The PDK used here is IHP SG13G2 with a modified .lib file: the timing, capacitance and power values were changed, while the .lef, .gds and wire RC files are unchanged. All results below are for the modified .lib, and differ from what the original PDK gives.

File: src/rtl/reflet_boot_ctrl.sv
// Boot and run sequencer for the Reflet CPU: copies the boot ROM image into RAM
// with the CPU held in reset, then passes the CPU bus through until quit/restart.
module reflet_boot_ctrl #(
  parameter int unsigned wordsize        = 16,
  parameter int unsigned rom_words       = 256,
  parameter int unsigned load_base       = 0,
  parameter int unsigned restart_on_quit = 0,
  localparam int unsigned ROM_AW = (rom_words > 1) ? $clog2(rom_words) : 1
) (
  input  logic                clk,
  input  logic                reset,
  output logic [ROM_AW-1:0]   rom_addr,
  input  logic [wordsize-1:0] rom_data,
  input  logic [wordsize-1:0] cpu_addr,
  input  logic [wordsize-1:0] cpu_data_out,
  input  logic                cpu_write_en,
  input  logic                cpu_quit,
  output logic [wordsize-1:0] cpu_data_in,
  output logic                cpu_reset,
  output logic [wordsize-1:0] ram_addr,
  output logic [wordsize-1:0] ram_data_out,
  output logic                ram_write_en,
  input  logic [wordsize-1:0] ram_data_in,
  input  logic                restart,
  output logic                running,
  output logic                load_busy
);

  localparam int unsigned KW    = $clog2(rom_words + 1);
  localparam int unsigned BYTES = wordsize / 8;

  localparam logic [KW-1:0]       K_LAST   = KW'(rom_words);
  localparam logic [ROM_AW-1:0]   ROM_LAST = ROM_AW'(rom_words - 1);
  localparam logic [wordsize-1:0] BASE     = wordsize'(load_base);
  localparam logic [wordsize-1:0] STRIDE   = wordsize'(BYTES);

  localparam logic [1:0] IDLE = 2'd0;
  localparam logic [1:0] LOAD = 2'd1;
  localparam logic [1:0] RUN  = 2'd2;
  localparam logic [1:0] HALT = 2'd3;

  logic [1:0]          state;
  logic [1:0]          state_nxt;
  logic [KW-1:0]       k;
  logic [KW-1:0]       k_nxt;
  logic [wordsize-1:0] load_offset;

  // State and load counter
  always_ff @(posedge clk or negedge reset) begin
    if (!reset) begin
      state <= IDLE;
      k     <= '0;
    end else begin
      state <= state_nxt;
      k     <= k_nxt;
    end
  end

  // Next state; every entry into LOAD restarts the copy from word 0
  always_comb begin
    state_nxt = state;
    k_nxt     = k;
    case (state)
      IDLE: begin
        state_nxt = LOAD;
        k_nxt     = '0;
      end
      LOAD: begin
        if (k == K_LAST) begin
          state_nxt = RUN;
          k_nxt     = '0;
        end else begin
          k_nxt = k + KW'(1);
        end
      end
      RUN: begin
        if (restart) begin
          state_nxt = LOAD;
          k_nxt     = '0;
        end else if (cpu_quit) begin
          state_nxt = HALT;
        end
      end
      HALT: begin
        if ((restart_on_quit != 0) || restart) begin
          state_nxt = LOAD;
          k_nxt     = '0;
        end
      end
      default: begin
        state_nxt = IDLE;
        k_nxt     = '0;
      end
    endcase
  end

  // Word k-1 lands in RAM on cycle k, since ROM data trails its address by one cycle
  assign load_offset = wordsize'(k - KW'(1)) * STRIDE;
  assign cpu_data_in = ram_data_in;

  // Bus steering: loader owns RAM in IDLE/LOAD, CPU in RUN/HALT
  always_comb begin
    rom_addr     = '0;
    cpu_reset    = 1'b0;
    running      = 1'b0;
    load_busy    = 1'b0;
    ram_addr     = BASE + load_offset;
    ram_data_out = rom_data;
    ram_write_en = 1'b0;
    case (state)
      LOAD: begin
        load_busy    = 1'b1;
        rom_addr     = (k == K_LAST) ? ROM_LAST : ROM_AW'(k);
        ram_write_en = (k != '0);
      end
      RUN: begin
        cpu_reset    = 1'b1;
        running      = 1'b1;
        ram_addr     = cpu_addr;
        ram_data_out = cpu_data_out;
        ram_write_en = cpu_write_en;
      end
      HALT: begin
        cpu_reset    = 1'b1;
        ram_addr     = cpu_addr;
        ram_data_out = cpu_data_out;
      end
      default: begin
      end
    endcase
  end

endmodule

File: config.mk
export PLATFORM = ihp-sg13g2
export DESIGN_NAME = reflet_boot_ctrl
export DESIGN_NICKNAME = d
export VERILOG_FILES = /design/src/rtl/reflet_boot_ctrl.sv
export SDC_FILE = /design/constraint.sdc
export NUM_CORES = 1
export LEC_CHECK = 0
export BUFFER_PORTS_ARGS = -buffer_cell sg13g2_buf_2
export CAP_MARGIN = 10
export CORE_UTILIZATION = 41
export DETAILED_ROUTE_END_ITERATION = 10
export GPL_TIMING_DRIVEN = 1
export LIB_FILES = /design/modified/sg13g2_stdcell_typ_1p20V_25C.lib
export PLACE_DENSITY = 0.89
export SLEW_MARGIN = 20
export SYNTH_ARGS = -nofsm -noshare
export SYNTH_HDL_FRONTEND = slang
export SYNTH_SLANG_ARGS = --single-unit
File: constraint.sdc
create_clock -name clk -period 2.2 [get_ports clk]
set_input_delay 0.11 -clock clk [delete_from_list [all_inputs] [get_ports clk]]
set_output_delay 0.11 -clock clk [all_outputs]
set_load 0.005 [all_outputs]
File: ihp-sg13g2_excerpts/config.mk
# Some lines of ihp-sg13g2/config.mk
# A value set with ?= is a default, which the design's own settings replace.
export DONT_USE_CELLS += \
sg13g2_lgcp_1 \
sg13g2_sighold \
sg13g2_slgcp_1 \
sg13g2_dfrbp_2
export IO_PLACER_V ?= Metal2
export IO_PLACER_H ?= Metal3
export MIN_ROUTING_LAYER    ?= Metal2
export MAX_ROUTING_LAYER    ?= Metal5
File: ihp-sg13g2_excerpts/tech.lef
# Some lines of ihp-sg13g2/lef/sg13g2_tech.lef
LAYER Metal2
  TYPE ROUTING ;
  DIRECTION VERTICAL ;
  PITCH 0.48 ;
  WIDTH 0.20 ;
END Metal2
LAYER Metal3
  TYPE ROUTING ;
  DIRECTION HORIZONTAL ;
  PITCH 0.42 ;
  WIDTH 0.20 ;
END Metal3
LAYER Metal4
  TYPE ROUTING ;
  DIRECTION VERTICAL ;
  PITCH 0.48 ;
  WIDTH 0.20 ;
END Metal4
LAYER Metal5
  TYPE ROUTING ;
  DIRECTION HORIZONTAL ;
  PITCH 0.42 ;
  WIDTH 0.20 ;
END Metal5
# Some lines of ihp-sg13g2/lef/sg13g2_stdcell.lef
SITE CoreSite
  CLASS CORE ;
  SIZE 0.48 BY 3.78 ;
END CoreSite
File: ihp-sg13g2_excerpts/setRC.tcl
# Some lines of ihp-sg13g2/setRC.tcl
# kohm/um and pF/um, for estimates until the routed wires are extracted.
set_layer_rc -layer Metal2 -resistance 2.53519E-03 -capacitance 1.69121E-04
set_layer_rc -layer Metal3 -resistance 1.54329E-03 -capacitance 1.82832E-04
set_layer_rc -layer Metal4 -resistance 6.31424E-04 -capacitance 1.66454E-04
set_layer_rc -layer Metal5 -resistance 6.84051E-04 -capacitance 8.57431E-05
set_wire_rc -signal -resistance 2.07259E-03 -capacitance 1.73072E-04
set_wire_rc -clock -resistance 2.48603E-03 -capacitance 1.44812E-04
File: ihp-sg13g2_excerpts/modified/cells.lib
/* modified .lib: these are not the original PDK's values */
/* Excerpt of the modified library that the flow read. It holds, for a selection of cell families,
   the type with the most instances after synthesis of run 1. Some cells of the worst setup path
   after synthesis of run 1 are included. Some of that path's arcs have their delay table, with only
   the index points near the path's slews and loads. Further tables are examples, with their first
   few index points only. Other cells, attributes and tables are omitted. */
/* /design/modified/sg13g2_stdcell_typ_1p20V_25C.lib (modified) */
library (sg13g2_stdcell_typ_1p20V_25C) {
  delay_model : table_lookup;
  capacitive_load_unit (1,pf);
  leakage_power_unit : "1pW";
  time_unit : "1ns";
  voltage_unit : "1V";
  input_threshold_pct_fall : 50;
  input_threshold_pct_rise : 50;
  nom_voltage : 1.2;
  output_threshold_pct_fall : 50;
  output_threshold_pct_rise : 50;
  slew_lower_threshold_pct_fall : 20;
  slew_lower_threshold_pct_rise : 20;
  slew_upper_threshold_pct_fall : 80;
  slew_upper_threshold_pct_rise : 80;
  power_lut_template (POWER_7x7ds1) {
    variable_1 : input_transition_time;
    variable_2 : total_output_net_capacitance;
  }
  lu_table_template (TIMING_DELAY_7x7ds1) {
    variable_1 : input_net_transition;
    variable_2 : total_output_net_capacitance;
  }
  power_lut_template (passive_POWER_7x1ds1) {
    variable_1 : input_transition_time;
  }
  cell (sg13g2_a21o_1) {
    area : 12.7008;
    cell_leakage_power : 189.955;
    pin (X) {
      direction : "output";
      function : "((A1*A2)+B1)";
      timing () {
        related_pin : "A1";
        timing_sense : positive_unate;
        timing_type : combinational;
        cell_rise (TIMING_DELAY_7x7ds1) {
          index_1 ("0.0186, 0.0966, 0.174");
          index_2 ("0.001, 0.0234");
          values ( \
            "0.077538, 0.145402", \
            "0.111977, 0.179961", \
            "0.136384, 0.205446" \
          );
        }
      }
    }
    pin (A1) {
      direction : "input";
      capacitance : 0.00222842;
      rise_capacitance : 0.00222218;
      fall_capacitance : 0.00223466;
    }
    pin (A2) {
      direction : "input";
      capacitance : 0.00230202;
      rise_capacitance : 0.00233814;
      fall_capacitance : 0.00226589;
    }
    pin (B1) {
      direction : "input";
      capacitance : 0.00215794;
      rise_capacitance : 0.00221069;
      fall_capacitance : 0.00210519;
    }
  }
  cell (sg13g2_and4_1) {
    area : 14.5152;
    cell_leakage_power : 192.924;
    pin (X) {
      direction : "output";
      function : "(A*B*C*D)";
      timing () {
        related_pin : "A";
        timing_sense : positive_unate;
        timing_type : combinational;
        cell_rise (TIMING_DELAY_7x7ds1) {
          index_1 ("0.0186, 0.0966");
          index_2 ("0.001, 0.0234, 0.039");
          values ( \
            "0.147918, 0.255645, 0.314883", \
            "0.187018, 0.295637, 0.35477" \
          );
        }
      }
    }
    pin (A) {
      direction : "input";
      capacitance : 0.00189582;
      rise_capacitance : 0.00188512;
      fall_capacitance : 0.00190651;
    }
    pin (B) {
      direction : "input";
      capacitance : 0.00199663;
      rise_capacitance : 0.00202421;
      fall_capacitance : 0.00196905;
    }
    pin (C) {
      direction : "input";
      capacitance : 0.00199295;
      rise_capacitance : 0.00202798;
      fall_capacitance : 0.00195793;
    }
    pin (D) {
      direction : "input";
      capacitance : 0.00199932;
      rise_capacitance : 0.0020419;
      fall_capacitance : 0.00195674;
    }
  }
  cell (sg13g2_buf_1) {
    area : 7.2576;
    cell_leakage_power : 67.2934;
    pin (X) {
      direction : "output";
      function : "A";
      timing () {
        related_pin : "A";
        timing_sense : positive_unate;
        timing_type : combinational;
        cell_rise (TIMING_DELAY_7x7ds1) {
          index_1 ("0.0186, 0.0966");
          index_2 ("0.001, 0.0234, 0.039");
          values ( \
            "0.0482099, 0.111856, 0.154124", \
            "0.0804851, 0.144751, 0.187089" \
          );
        }
      }
      internal_power () {
        related_pin : "A";
        rise_power (POWER_7x7ds1) {
          index_1 ("0.0186, 0.0966, 0.174");
          index_2 ("0.001, 0.0234");
          values ( \
            "0.00451439, 0.00483829", \
            "0.00430001, 0.0045655", \
            "0.00433002, 0.00452478" \
          );
        }
      }
    }
    pin (A) {
      direction : "input";
      capacitance : 0.00210495;
      rise_capacitance : 0.00213224;
      fall_capacitance : 0.00207767;
    }
  }
  cell (sg13g2_dfrbpq_1) {
    area : 48.9888;
    cell_leakage_power : 377.782;
    pin (Q) {
      direction : "output";
      function : "IQ";
      timing () {
        related_pin : "CLK";
        timing_sense : non_unate;
        timing_type : rising_edge;
        cell_fall (TIMING_DELAY_7x7ds1) {
          index_1 ("0.0186, 0.0966");
          index_2 ("0.001, 0.0234");
          values ( \
            "0.188228, 0.255124", \
            "0.234111, 0.301161" \
          );
        }
      }
    }
    pin (CLK) {
      direction : "input";
      capacitance : 0.00274198;
      rise_capacitance : 0.00293966;
      fall_capacitance : 0.00251136;
      internal_power () {
        rise_power (passive_POWER_7x1ds1) {
          index_1 ("0.0186, 0.0966, 0.174");
          values ( \
            "0.00972118, 0.00938124, 0.00940447" \
          );
        }
      }
    }
    pin (D) {
      direction : "input";
      capacitance : 0.00140542;
      rise_capacitance : 0.00139543;
      fall_capacitance : 0.00141542;
    }
    pin (RESET_B) {
      direction : "input";
      capacitance : 0.00503579;
      rise_capacitance : 0.00504562;
      fall_capacitance : 0.0050276;
    }
    ff (IQ,IQN) {
      clear : "RESET_B'";
      clocked_on : "CLK";
      next_state : "D";
    }
  }
  cell (sg13g2_inv_1) {
    area : 5.4432;
    cell_leakage_power : 59.223;
    pin (Y) {
      direction : "output";
      function : "!(A)";
      timing () {
        related_pin : "A";
        timing_sense : negative_unate;
        timing_type : combinational;
        cell_rise (TIMING_DELAY_7x7ds1) {
          index_1 ("0.0186, 0.0966");
          index_2 ("0.001, 0.0234");
          values ( \
            "0.0217986, 0.0899907", \
            "0.0422234, 0.135022" \
          );
        }
      }
    }
    pin (A) {
      direction : "input";
      capacitance : 0.00232263;
      rise_capacitance : 0.00236455;
      fall_capacitance : 0.00228073;
    }
  }
  cell (sg13g2_mux2_1) {
    area : 18.144;
    cell_leakage_power : 234.022;
    pin (X) {
      direction : "output";
      function : "(!S*A0)+(S*A1)";
      timing () {
        related_pin : "A0";
        timing_sense : positive_unate;
        timing_type : combinational;
        cell_rise (TIMING_DELAY_7x7ds1) {
          index_1 ("0.0186, 0.0966, 0.174");
          index_2 ("0.001, 0.0234, 0.039");
          values ( \
            "0.118977, 0.225328, 0.292176", \
            "0.172459, 0.279311, 0.346305", \
            "0.208853, 0.31705, 0.384259" \
          );
        }
      }
      internal_power () {
        related_pin : "S";
        rise_power (POWER_7x7ds1) {
          index_1 ("0.0186, 0.0966");
          index_2 ("0.001, 0.0234, 0.039");
          values ( \
            "0.00526453, 0.00548527, 0.00550122", \
            "0.00521155, 0.0054211, 0.00545498" \
          );
        }
      }
    }
    pin (A0) {
      direction : "input";
      capacitance : 0.00225225;
      rise_capacitance : 0.00228664;
      fall_capacitance : 0.00221784;
    }
    pin (A1) {
      direction : "input";
      capacitance : 0.00233653;
      rise_capacitance : 0.00237079;
      fall_capacitance : 0.00230228;
    }
    pin (S) {
      direction : "input";
      capacitance : 0.00409075;
      rise_capacitance : 0.00412824;
      fall_capacitance : 0.00405326;
    }
  }
  cell (sg13g2_nand2_1) {
    area : 7.2576;
    cell_leakage_power : 99.9321;
    pin (Y) {
      direction : "output";
      function : "!(A*B)";
    }
    pin (A) {
      direction : "input";
      capacitance : 0.00271277;
      rise_capacitance : 0.00275198;
      fall_capacitance : 0.00267357;
    }
    pin (B) {
      direction : "input";
      capacitance : 0.00279943;
      rise_capacitance : 0.00291027;
      fall_capacitance : 0.00268859;
    }
  }
  cell (sg13g2_nand4_1) {
    area : 10.8864;
    pin (Y) {
      direction : "output";
      function : "!(A*B*C*D)";
      timing () {
        related_pin : "B";
        timing_sense : negative_unate;
        timing_type : combinational;
        cell_fall (TIMING_DELAY_7x7ds1) {
          index_1 ("0.3294, 0.6408, 1.263");
          index_2 ("0.001, 0.0234");
          values ( \
            "0.2033, 0.524564", \
            "0.256901, 0.655642", \
            "0.336523, 0.854564" \
          );
        }
      }
    }
    pin (A) {
      direction : "input";
      capacitance : 0.00269877;
      rise_capacitance : 0.00272832;
      fall_capacitance : 0.00266921;
    }
    pin (B) {
      direction : "input";
      capacitance : 0.00282972;
      rise_capacitance : 0.00292056;
      fall_capacitance : 0.00273887;
    }
    pin (C) {
      direction : "input";
      capacitance : 0.00284733;
      rise_capacitance : 0.00295011;
      fall_capacitance : 0.00274454;
    }
    pin (D) {
      direction : "input";
      capacitance : 0.00281938;
      rise_capacitance : 0.00293399;
      fall_capacitance : 0.00270477;
    }
  }
  cell (sg13g2_nor2b_1) {
    area : 9.072;
    cell_leakage_power : 118.535;
    pin (Y) {
      direction : "output";
      function : "!(A+!B_N)";
    }
    pin (A) {
      direction : "input";
      capacitance : 0.00230955;
      rise_capacitance : 0.00236793;
      fall_capacitance : 0.00225117;
    }
    pin (B_N) {
      direction : "input";
      capacitance : 0.00179008;
      rise_capacitance : 0.00181394;
      fall_capacitance : 0.00176623;
    }
  }
  cell (sg13g2_nor4_2) {
    area : 21.7728;
    pin (Y) {
      direction : "output";
      function : "!(A+B+C+D)";
      timing () {
        related_pin : "C";
        timing_sense : negative_unate;
        timing_type : combinational;
        cell_rise (TIMING_DELAY_7x7ds1) {
          index_1 ("0.0186, 0.0966");
          index_2 ("0.001, 0.0468");
          values ( \
            "0.138149, 0.553424", \
            "0.173899, 0.59287" \
          );
        }
      }
    }
    pin (A) {
      direction : "input";
      capacitance : 0.00454952;
      rise_capacitance : 0.00449696;
      fall_capacitance : 0.00460207;
    }
    pin (B) {
      direction : "input";
      capacitance : 0.00451656;
      rise_capacitance : 0.00450285;
      fall_capacitance : 0.00453026;
    }
    pin (C) {
      direction : "input";
      capacitance : 0.00448093;
      rise_capacitance : 0.00450312;
      fall_capacitance : 0.00445874;
    }
    pin (D) {
      direction : "input";
      capacitance : 0.00437184;
      rise_capacitance : 0.00451776;
      fall_capacitance : 0.00422592;
    }
  }
  cell (sg13g2_o21ai_1) {
    area : 9.072;
    cell_leakage_power : 145.636;
    pin (Y) {
      direction : "output";
      function : "!((A1+A2)*B1)";
      timing () {
        related_pin : "A2";
        timing_sense : negative_unate;
        timing_type : combinational;
        cell_rise (TIMING_DELAY_7x7ds1) {
          index_1 ("0.3294, 0.6408");
          index_2 ("0.001, 0.0234");
          values ( \
            "0.225471, 0.572932", \
            "0.297123, 0.741303" \
          );
        }
      }
    }
    pin (A1) {
      direction : "input";
      capacitance : 0.00269724;
      rise_capacitance : 0.00277134;
      fall_capacitance : 0.00262314;
    }
    pin (A2) {
      direction : "input";
      capacitance : 0.00267248;
      rise_capacitance : 0.00282203;
      fall_capacitance : 0.00252293;
    }
    pin (B1) {
      direction : "input";
      capacitance : 0.0025677;
      rise_capacitance : 0.0026397;
      fall_capacitance : 0.00249571;
    }
  }
  cell (sg13g2_or4_1) {
    area : 14.5152;
    cell_leakage_power : 162.583;
    pin (X) {
      direction : "output";
      function : "(A+B+C+D)";
      timing () {
        related_pin : "A";
        timing_sense : positive_unate;
        timing_type : combinational;
        cell_rise (TIMING_DELAY_7x7ds1) {
          index_1 ("0.0186, 0.0966, 0.174");
          index_2 ("0.001, 0.0234");
          values ( \
            "0.0844375, 0.171489", \
            "0.138288, 0.225148", \
            "0.175499, 0.263902" \
          );
        }
      }
    }
    pin (A) {
      direction : "input";
      capacitance : 0.00219967;
      rise_capacitance : 0.00221087;
      fall_capacitance : 0.00218848;
    }
    pin (B) {
      direction : "input";
      capacitance : 0.00212258;
      rise_capacitance : 0.00215241;
      fall_capacitance : 0.00209275;
    }
    pin (C) {
      direction : "input";
      capacitance : 0.00209473;
      rise_capacitance : 0.00213806;
      fall_capacitance : 0.00205141;
    }
    pin (D) {
      direction : "input";
      capacitance : 0.00202495;
      rise_capacitance : 0.00211358;
      fall_capacitance : 0.00193631;
    }
  }
  cell (sg13g2_xnor2_1) {
    area : 14.5152;
    cell_leakage_power : 148.023;
    pin (Y) {
      direction : "output";
      function : "!(A^B)";
      timing () {
        related_pin : "A";
        timing_sense : non_unate;
        timing_type : combinational;
        cell_rise (TIMING_DELAY_7x7ds1) {
          index_1 ("0.0186, 0.0966");
          index_2 ("0.001, 0.0234, 0.039");
          values ( \
            "0.0473246, 0.162181, 0.240422", \
            "0.0712859, 0.190167, 0.268725" \
          );
        }
      }
    }
    pin (A) {
      direction : "input";
      capacitance : 0.0053407;
      rise_capacitance : 0.00537223;
      fall_capacitance : 0.00530917;
    }
    pin (B) {
      direction : "input";
      capacitance : 0.00483389;
      rise_capacitance : 0.00485413;
      fall_capacitance : 0.00481366;
    }
  }
}
# results with the modified .lib
# Use of the excerpt's cells after synthesis of run 1
synth_cell_usage:
  columns: ["cell", "count", "area_um2"]
  rows:
  - ["buf_1", 31, 225.0]
  - ["o21ai_1", 17, 154.2]
  - ["nand2_1", 17, 123.4]
  - ["mux2_1", 16, 290.3]
  - ["dfrbpq_1", 11, 538.9]
  - ["a21o_1", 10, 127.0]
  - ["inv_1", 10, 54.4]
  - ["nand4_1", 9, 98.0]
  - ["nor2b_1", 6, 54.4]
  - ["and4_1", 3, 43.5]
  - ["or4_1", 3, 43.5]
  - ["xnor2_1", 3, 43.5]
  - ["nor4_2", 1, 21.8]
  - ["types not in the excerpt (13)", 47, 457.1]
  - ["all cells", 184, 2275.1]

# Slew, load and delay along the worst setup path after synthesis of run 1
# Ideal clock, no wire load.
synth_path_start:
  path_kind: "reg2reg"
  launch_clk_at_ns: 0.0000
synth_path_arcs:
  columns: ["cell", "pins", "edges", "input_slew_ns", "output_load_pF", "cell_delay_ns", "out_arrival_ns"]
  rows:
  - ["dfrbpq_1", "CLK->Q", "rise->fall", 0.0000, 0.0209, 0.2367, 0.2367]
  - ["nor4_2", "C->Y", "fall->rise", 0.0873, 0.0260, 0.3981, 0.6348]
  - ["nand4_1", "B->Y", "rise->fall", 0.4195, 0.0173, 0.4689, 1.1037]
  - ["o21ai_1", "A2->Y", "fall->rise", 0.3782, 0.0014, 0.2431, 1.3468]
synth_path_end:
  arrival_ns: 1.3468
  t_required_ns: 1.9981
  setup_slack_ns: 0.6513

# results with the modified .lib
==> results of run 1 <==
-- state kept, by name, indices dropped and copies added, names as in the netlist --
| name | cells |
|---|---|
| k | 9 |
| state | 2 |
-- worst paths after layout --
| kind | startpoint | endpoint | slack [ps] | cells past startpoint |
|---|---|---|---|---|
| setup / recovery | k[0] | ram_addr[9] | 460 | 4 |
| hold / removal | reset | state[0] | 150 | 1 |
| setup reg to reg | k[0] | state[1] | 520 | 4 |
| hold reg to reg | k[0] | k[0] | 470 | 2 |
| max in group asynchronous | reset | k[8] | 1740 | 2 |
| min in group clk | cpu_quit | state[0] | 170 | 3 |
-- power breakdown --
group,switching [mW],internal [mW]
combinational,0.329,0.263
sequential,0.0575,0.330
clock,0.0459,0.0465
-- routing by layer --
metal / global-route usage [%] / vias up
Metal1: - / 817
Metal2: 17.1 / 693
Metal3: 12.9 / 43
Metal4: 0.202 / 2
Metal5: 0 / -
-- layout make-up --
class | count | area share (%)
Sequential cell | 11 | 17.3
Timing Repair Buffer | 115 | 32.4
Inverter | 10 | 1.75
Clock buffer | 4 | 1.69
Multi-Input combinational cell | 132 | 46.8
-- cell families (layout without fill, tap and decap cells) --
kind of cell           Yosys count  count (layout)  synth area share (%)
AO/OA/AOI/OAI                   41              41                  18.4
XOR/XNOR                         4               4                  2.55
buffers and inverters           41             129                  12.3
flip-flops                      11              11                  23.7
multiplexers                    16              16                  12.8
AND/OR/NAND/NOR                 71              71                  30.3
-- metrics by stage --
step | total power, mW | cells | utilization (%)
after floorplan | 0.708 | 184 | -
after global placement | 0.956 | 268 | 57.6
after detailed placement | 0.972 | 268 | 57.6
after CTS | 1.07 | 272 | 58.6
after global routing | 1.16 | 272 | 58.6
final | 1.07 | 272 | 58.6
-- cells in the final DEF (no fill, tap or decap), types with 6 or more instances in the layout --
master	instances
nand3_1	9
o21ai_1	17
buf_1	19
nor2b_1	6
mux2_1	16
inv_1	10
nor3_1	6
dfrbpq_1	11
nand2_1	17
buf_2	97
a21oi_1	10
nand4_1	9
a21o_1	10
==> flow_summary.json, run 1 <==
{
  "status": "finished clean",
  "synth_flop_cell": "dfrbpq_1",
  "highest_layer": "Metal5",
  "die_height_um": 109,
  "clock_path_buffers": 2,
  "yosysWarnings": 1,
  "post-dp-hpwl_mm": 5.75,
  "post_cts_resized": 0,
  "ctsHoldBuffers": 0,
  "critPathMaxStageDelay_ps": 480,
  "finalInstanceArea_um2": 3110,
  "placed_cell_area_um2": 3060,
  "drtIter0Drc": 173,
  "grt_antenna_before_repair": 0,
  "final-hold-violation-count": 0,
  "ys_types": 26,
  "io_pins": 129,
  "synth_top_area_share_pct": 23.7,
  "numPortBuffers": 96,
  "p_per_area_nw_per_um2": 344,
  "antenna_left": 0,
  "critical-path-top-delay-family": "simple AND/OR/NAND/NOR gates",
  "synth_nets": 253,
  "wirelength_mm": 6.74,
  "grt_max_degree": 9,
  "cp-start-kind": "flip-flop",
  "slew_viol_final": 0,
  "total_leakage_power_nw": 136,
  "synth_most_common_cell": "buf_1",
  "rows": 19,
  "slew_headroom_pct": 79.4,
  "ctsHtreeMaxLevel": 1,
  "gr-total-overflow": 0,
  "cap_violations": 0,
  "ys_ff_latch": 11,
  "final_nets": 342,
  "wl_metal3_mm": 3.56,
  "hold-worst-slack_ps": 153,
  "clock_skew_ps": 3.62,
  "syn_avg_cell_area_um2": 12.4,
  "routedWlPerCell_um": 24.8,
  "synth.cell_area_um2": 2280,
  "preCtsSetupSlack_ps": 518,
  "vias_per_cell": 5.72,
  "netlist_top_cells_area": "dfrbpq_1, mux2_1, buf_1, o21ai_1, a21o_1",
  "cts.clk_slew.worst_paths_ps": 50,
  "cts_buffers": 3,
  "die_w_um": 109,
  "end_kind": "output pin",
  "drv_fanout": 0,
  "required_ps": 2090,
  "worst_slack_ps": 459,
  "dr_wl_metal4_um": 175,
  "clock_sinks": 11,
  "postSynthCellCount": 184,
  "synthToLayoutAreaGrowth_pct": 36.8,
  "die_area_um2": 12000,
  "arrival_ps": 1630,
  "cts_setup_buffers": 0,
  "critPathBufInv": 1,
  "drive_gt1_share_pct": 37.1,
  "max_freq_mhz": 574,
  "crit_type": "reg2out",
  "n_fill_cell": 310,
  "rsz0062_at_grt": "no",
  "n_antenna_cell": 0,
  "cts_tree": "built",
  "synthTopCellsByCount": "buf_1, nand2_1, o21ai_1",
  "crit_slowest_cell": "nor3_1",
  "grt_pass1_vias": 1513,
  "hold_class": "in2async",
  "yosys.area.top_type": "dfrbpq_1",
  "post-route-period-util_pct": 79.2,
  "post-route-drc-count": 0,
  "setup_violations": 0,
  "clk_latency_ps": 170,
  "first_pass_iters": 4,
  "synth-seq-area-share_pct": 23.7,
  "register_area_um2": 539,
  "path_cells": "or4_1, nor3_1, nand3b_1, buf_2",
  "fin_tns_setup_ps": 0,
  "core-area_um2": 5310,
  "grt_pass1_wl_mm": 10.2,
  "vias": 1555,
  "wl_metal2_mm": 3.00,
  "cts_root_buf": "buf_4",
  "gp_congestion": 0.612,
  "nWellTaps": 0,
  "grt_util_all_layers_pct": 7.42,
  "start_util_pct": 42.9,
  "peakVddDrop_uv": 4420,
  "multi_input_area_um2": 1460,
  "crit_fanout": 7,
  "fin_crit_ps": 1740,
  "tightest_slew_ps": 517
}
(Power assumes the default switching activity.)
==> inputs of run 2 (changes only) <==
- clock period: 2.2 -> 1.72 ns (I/O delays scaled with it)
# results with the modified .lib
==> run 2 against run 1 <==
Clock-buffer cell count is the same. Hold slack got worse by 19 ps. Clock power up 26%. Sequential share of layout area decreased by 0.16 points. Clock skew hardly changed. Combinational power grew 25%. Via count increased by 3.0%. Critical path depth unchanged. Worst setup slack got worse by 270 ps. Highest routed layer is now Metal4.
==> flow_summary.json, run 2 (synthesized netlist as in run 1, its figures left out) <==
{
  "n_antenna_cell": 0,
  "cts_tree": "built",
  "clock_path_buffers": 2,
  "p_int_mw": 0.818,
  "peakVddDrop_uv": 10500,
  "p_per_area_nw_per_um2": 437,
  "slew_headroom_pct": 88.8,
  "fin_tns_setup_ps": 0,
  "numPortBuffers": 96,
  "wirelength_mm": 6.76,
  "grt_util_all_layers_pct": 7.54,
  "crit_type": "reg2out",
  "final-hold-violation-count": 0,
  "end_kind": "output pin",
  "crit_fanout": 8,
  "rsz0062_at_grt": "no",
  "tightest_slew_ps": 281,
  "vias_per_cell": 5.80,
  "reg_top3": "k: 9 flops, state: 2 flops",
  "post-route-period-util_pct": 89.0,
  "start_util_pct": 42.9,
  "largest_reg_flops": 9,
  "io_pins": 129,
  "post-dp-hpwl_mm": 5.84,
  "hold-worst-slack_ps": 134,
  "rows": 19,
  "switching_share_pct": 40.3,
  "synthToLayoutAreaGrowth_pct": 38.0,
  "cts_setup_buffers": 0,
  "die_w_um": 109,
  "die_height_um": 109,
  "cp-start-kind": "flip-flop",
  "fin_crit_ps": 1530,
  "core-area_um2": 5310,
  "vias": 1601,
  "drv_fanout": 0,
  "cts.clk_slew.worst_paths_ps": 40,
  "drtIter0Drc": 113,
  "clk_latency_ps": 170,
  "clock_skew_ps": 3.37,
  "pwr-share-seq_pct": 37.5,
  "max_freq_mhz": 653,
  "first_pass_iters": 4,
  "antenna_left": 0,
  "cap_violations": 0,
  "switchingPower_mw": 0.553,
  "comb_power_share_pct": 53.9,
  "cts_root_buf": "buf_4",
  "layout_commonest_cell": "buf_2",
  "setup_violations": 0,
  "gr-total-overflow": 0,
  "grt_max_degree": 9,
  "post_cts_resized": 0,
  "hold_class": "in2async",
  "grt_antenna_before_repair": 0,
  "required_ps": 1630,
  "power_frac_clock_pct": 8.5,
  "routedWlPerCell_um": 24.5,
  "total_leakage_power_nw": 137,
  "gp_congestion": 0.615,
  "slew_viol_final": 0,
  "top_register": "k",
  "arrival_ps": 1450,
  "ctsHoldBuffers": 0,
  "grt_pass1_wl_mm": 10.3,
  "final_nets": 346,
  "post-route-drc-count": 0,
  "final_cell_mix": "buf_2, buf_1, nand2_1, o21ai_1, mux2_1",
  "cts_buffers": 3,
  "ctsHtreeMaxLevel": 1,
  "die_area_um2": 12000,
  "status": "finished clean",
  "clock_sinks": 11,
  "nWellTaps": 0,
  "drive_gt1_share_pct": 36.6,
  "grt_pass1_vias": 1563
}
## run 2: final timing paths
kind                           from            to  slack [ps]  cells after the start
setup / recovery               k[0]  ram_write_en         190                      4
hold / removal                reset          k[2]         130                      1
setup reg to reg               k[4]      state[1]         400                      4
hold reg to reg                k[6]          k[6]         470                      2
max in group asynchronous     reset      state[0]        1290                      2
min in group clk           cpu_quit      state[0]         150                      3
## run 2: layout make-up
class,instances,area (um^2)
Clock buffer,4,52.6
Sequential cell,11,539
Timing Repair Buffer,119,1040
Multi-Input combinational cell,132,1460
Inverter,10,54.4
Fill cell,303,2170
## run 2: power groups by stage
stage / Clock [mW] / Sequential [mW] / Combinational [mW]
final: 0.117 / 0.515 / 0.740
after global routing: 0.130 / 0.529 / 0.827
after CTS: 0.118 / 0.513 / 0.738
after detailed placement: 0 / 0.516 / 0.734
after global placement: 0 / 0.501 / 0.722
after floorplan: 0 / 0.478 / 0.428
## run 2: metal layers
layer | track usage [%] | up-vias | routed length [um] | part of all wire [%]
Metal5 | 0 | - | 0 | 0
Metal4 | 0.121 | 0 | 149 | 2.2
Metal3 | 13.2 | 43 | 3570 | 53
Metal2 | 17.3 | 729 | 3050 | 45
Metal1 | - | 829 | - | -
## run 2: per-stage QoR
step           cell area (um^2)  total power, mW  setup WS [ps]  util [%]  std cells
6_report                   3140             1.37            189      59.2        276
5_1_grt                    3140             1.49            121      59.2        276
4_1_cts                    3140             1.37            220      59.2        276
3_5_place_dp               3090             1.25            422      58.2        272
3_3_place_gp               3090             1.22            457      58.2        272
2_1_floorplan              2280            0.906            171         -        184
## run 2: worst max-delay path, cell delays in order, from the launching register on
cell and delay [ps]:
dfrbpq_1 300, or4_1 370, nor3_1 310, o21ai_1 190
buf_2 110
==> inputs of run 3 (changes only) <==
- BUFFER_PORTS_ARGS: -buffer_cell sg13g2_buf_2 -> unset
- CORE_UTILIZATION: 41 -> 55
- DONT_BUFFER_PORTS: unset -> 1
- PLACE_DENSITY: 0.89 -> 0.77
# results with the modified .lib
==> run 3 against run 2 <==
First-iteration DRC count rose by 3.5%. Non-clock buffer count fell by 100. Global-route usage rose by 0.59 points. Cell area fell by 29%. Cell count fell by 36%. Hold slack got worse by 96 ps. Sequential power fell by 2%. Maximum frequency rose by 7.4%. Sequential cell count did not move.
==> flow_summary.json, run 3 (synthesized netlist as in run 1, its figures left out) <==
{
  "first_pass_iters": 4,
  "start_util_pct": 58.9,
  "grt_pass1_vias": 1253,
  "nWellTaps": 0,
  "clk_latency_ps": 160,
  "p_per_area_nw_per_um2": 519,
  "io_pins": 129,
  "total_leakage_power_nw": 99.9,
  "tightest_slew_ps": 446,
  "numPortBuffers": 0,
  "drive_gt1_share_pct": 2.84,
  "post_cts_resized": 0,
  "grt_pass1_wl_mm": 8.81,
  "cts_setup_buffers": 0,
  "final_nets": 246,
  "drv_fanout": 0,
  "cts_tree": "built",
  "grt_max_degree": 12,
  "cp-start-kind": "flip-flop",
  "layout_commonest_cell": "buf_1",
  "register_area_um2": 539,
  "ctsHoldBuffers": 0,
  "multi_input_area_um2": 1460,
  "final-hold-violation-count": 0,
  "largest_reg_flops": 9,
  "highest_layer": "Metal4",
  "core-area_um2": 3860,
  "n_fill_cell": 235,
  "vias_per_cell": 7.38,
  "fin_tns_setup_ps": 0,
  "rsz0062_at_grt": "no",
  "top_register": "k",
  "antenna_left": 0,
  "drtIter0Drc": 117,
  "clock_skew_ps": 1.61,
  "slew_headroom_pct": 82.2,
  "final_cell_mix": "buf_1, nand2_1, o21ai_1, mux2_1, dfrbpq_1",
  "post-route-period-util_pct": 82.9,
  "gr-total-overflow": 0,
  "ctsHtreeMaxLevel": 1,
  "setup_violations": 0,
  "dp_cells": 172,
  "cts_root_buf": "buf_2",
  "vias": 1298,
  "wl_metal3_mm": 2.94,
  "rows": 16,
  "end_kind": "output pin",
  "required_ps": 1630,
  "grt_util_all_layers_pct": 8.13,
  "gp_congestion": 0.571,
  "wirelength_mm": 6.00,
  "synthToLayoutAreaGrowth_pct": -2.23,
  "wl_metal2_mm": 2.86,
  "cts_buffers": 3,
  "status": "finished clean",
  "die_height_um": 99.3,
  "arrival_ps": 1340,
  "n_antenna_cell": 0,
  "cap_violations": 0,
  "cts.clk_slew.worst_paths_ps": 70,
  "dr_wl_metal4_um": 191,
  "fin_cells": 176,
  "clock_path_buffers": 2,
  "clock_sinks": 11,
  "grt_antenna_before_repair": 0,
  "peakVddDrop_uv": 4920,
  "fin_crit_ps": 1430,
  "die_w_um": 99.3,
  "reg_top3": "k: 9 flops, state: 2 flops",
  "max_freq_mhz": 702,
  "post-dp-hpwl_mm": 5.13,
  "slew_viol_final": 0,
  "post-route-drc-count": 0,
  "die_area_um2": 9860,
  "crit_type": "reg2out",
  "routedWlPerCell_um": 34.1,
  "power_mw": 1.15,
  "hold_class": "in2async",
  "crit_fanout": 8
}
run 3: cell count changes in the layout (fill, tap and decap cells not counted):
cell / change
buf_1: -4
buf_4: -3
buf_2: -93
run 3: path summary, 6_finish.rpt:
| check | start | slack (ps) | cells past startpoint | endpoint |
|---|---|---|---|---|
| hold reg to reg | k[6] | 490 | 2 | k[6] |
| min in group clk | cpu_quit | 130 | 2 | state[0] |
| setup reg to reg | state[1] | 330 | 5 | k[6] |
| hold / removal | reset | 40 | 0 | state[0] |
| max in group asynchronous | reset | 1660 | 0 | k[2] |
| setup / recovery | state[1] | 290 | 4 | ram_data_out[5] |
run 3: worst max-delay path, cell delays in order (launching register included):
cell and delay [ps]:
dfrbpq_1 320, buf_1 180, buf_1 170, buf_1 190, mux2_1 330
run 3: metal layers:
| layer | global-route usage (%) | vias to the layer above |
|---|---|---|
| Metal1 | - | 626 |
| Metal2 | 20.6 | 632 |
| Metal3 | 12.6 | 40 |
| Metal4 | 0.305 | 0 |
| Metal5 | 0 | - |
run 3: power breakdown:
group	total, mW	internal, mW	switching [mW]
combinational	0.556	0.200	0.356
sequential	0.507	0.420	0.0865
clock	0.0911	0.0363	0.0548
total	1.15	0.657	0.497
run 3: cell type report:
class                   count  area share (%)
multi-input cells         132            65.5
flip-flops and latches     11            24.2
repair buffers             19            6.20
inverters                  10            2.45
clock buffers               4            1.63
run 3: stage by stage:
step / hold slack (ps) / area, um^2 / worst slack (ps) / util [%]
after floorplan: 204 / 2280 / 171 / -
after global placement: 172 / 2190 / 415 / 56.7
after detailed placement: 172 / 2190 / 362 / 56.7
after CTS: 39.3 / 2220 / 279 / 57.6
after global routing: 23.0 / 2220 / 145 / 57.6
final: 37.8 / 2220 / 295 / 57.6
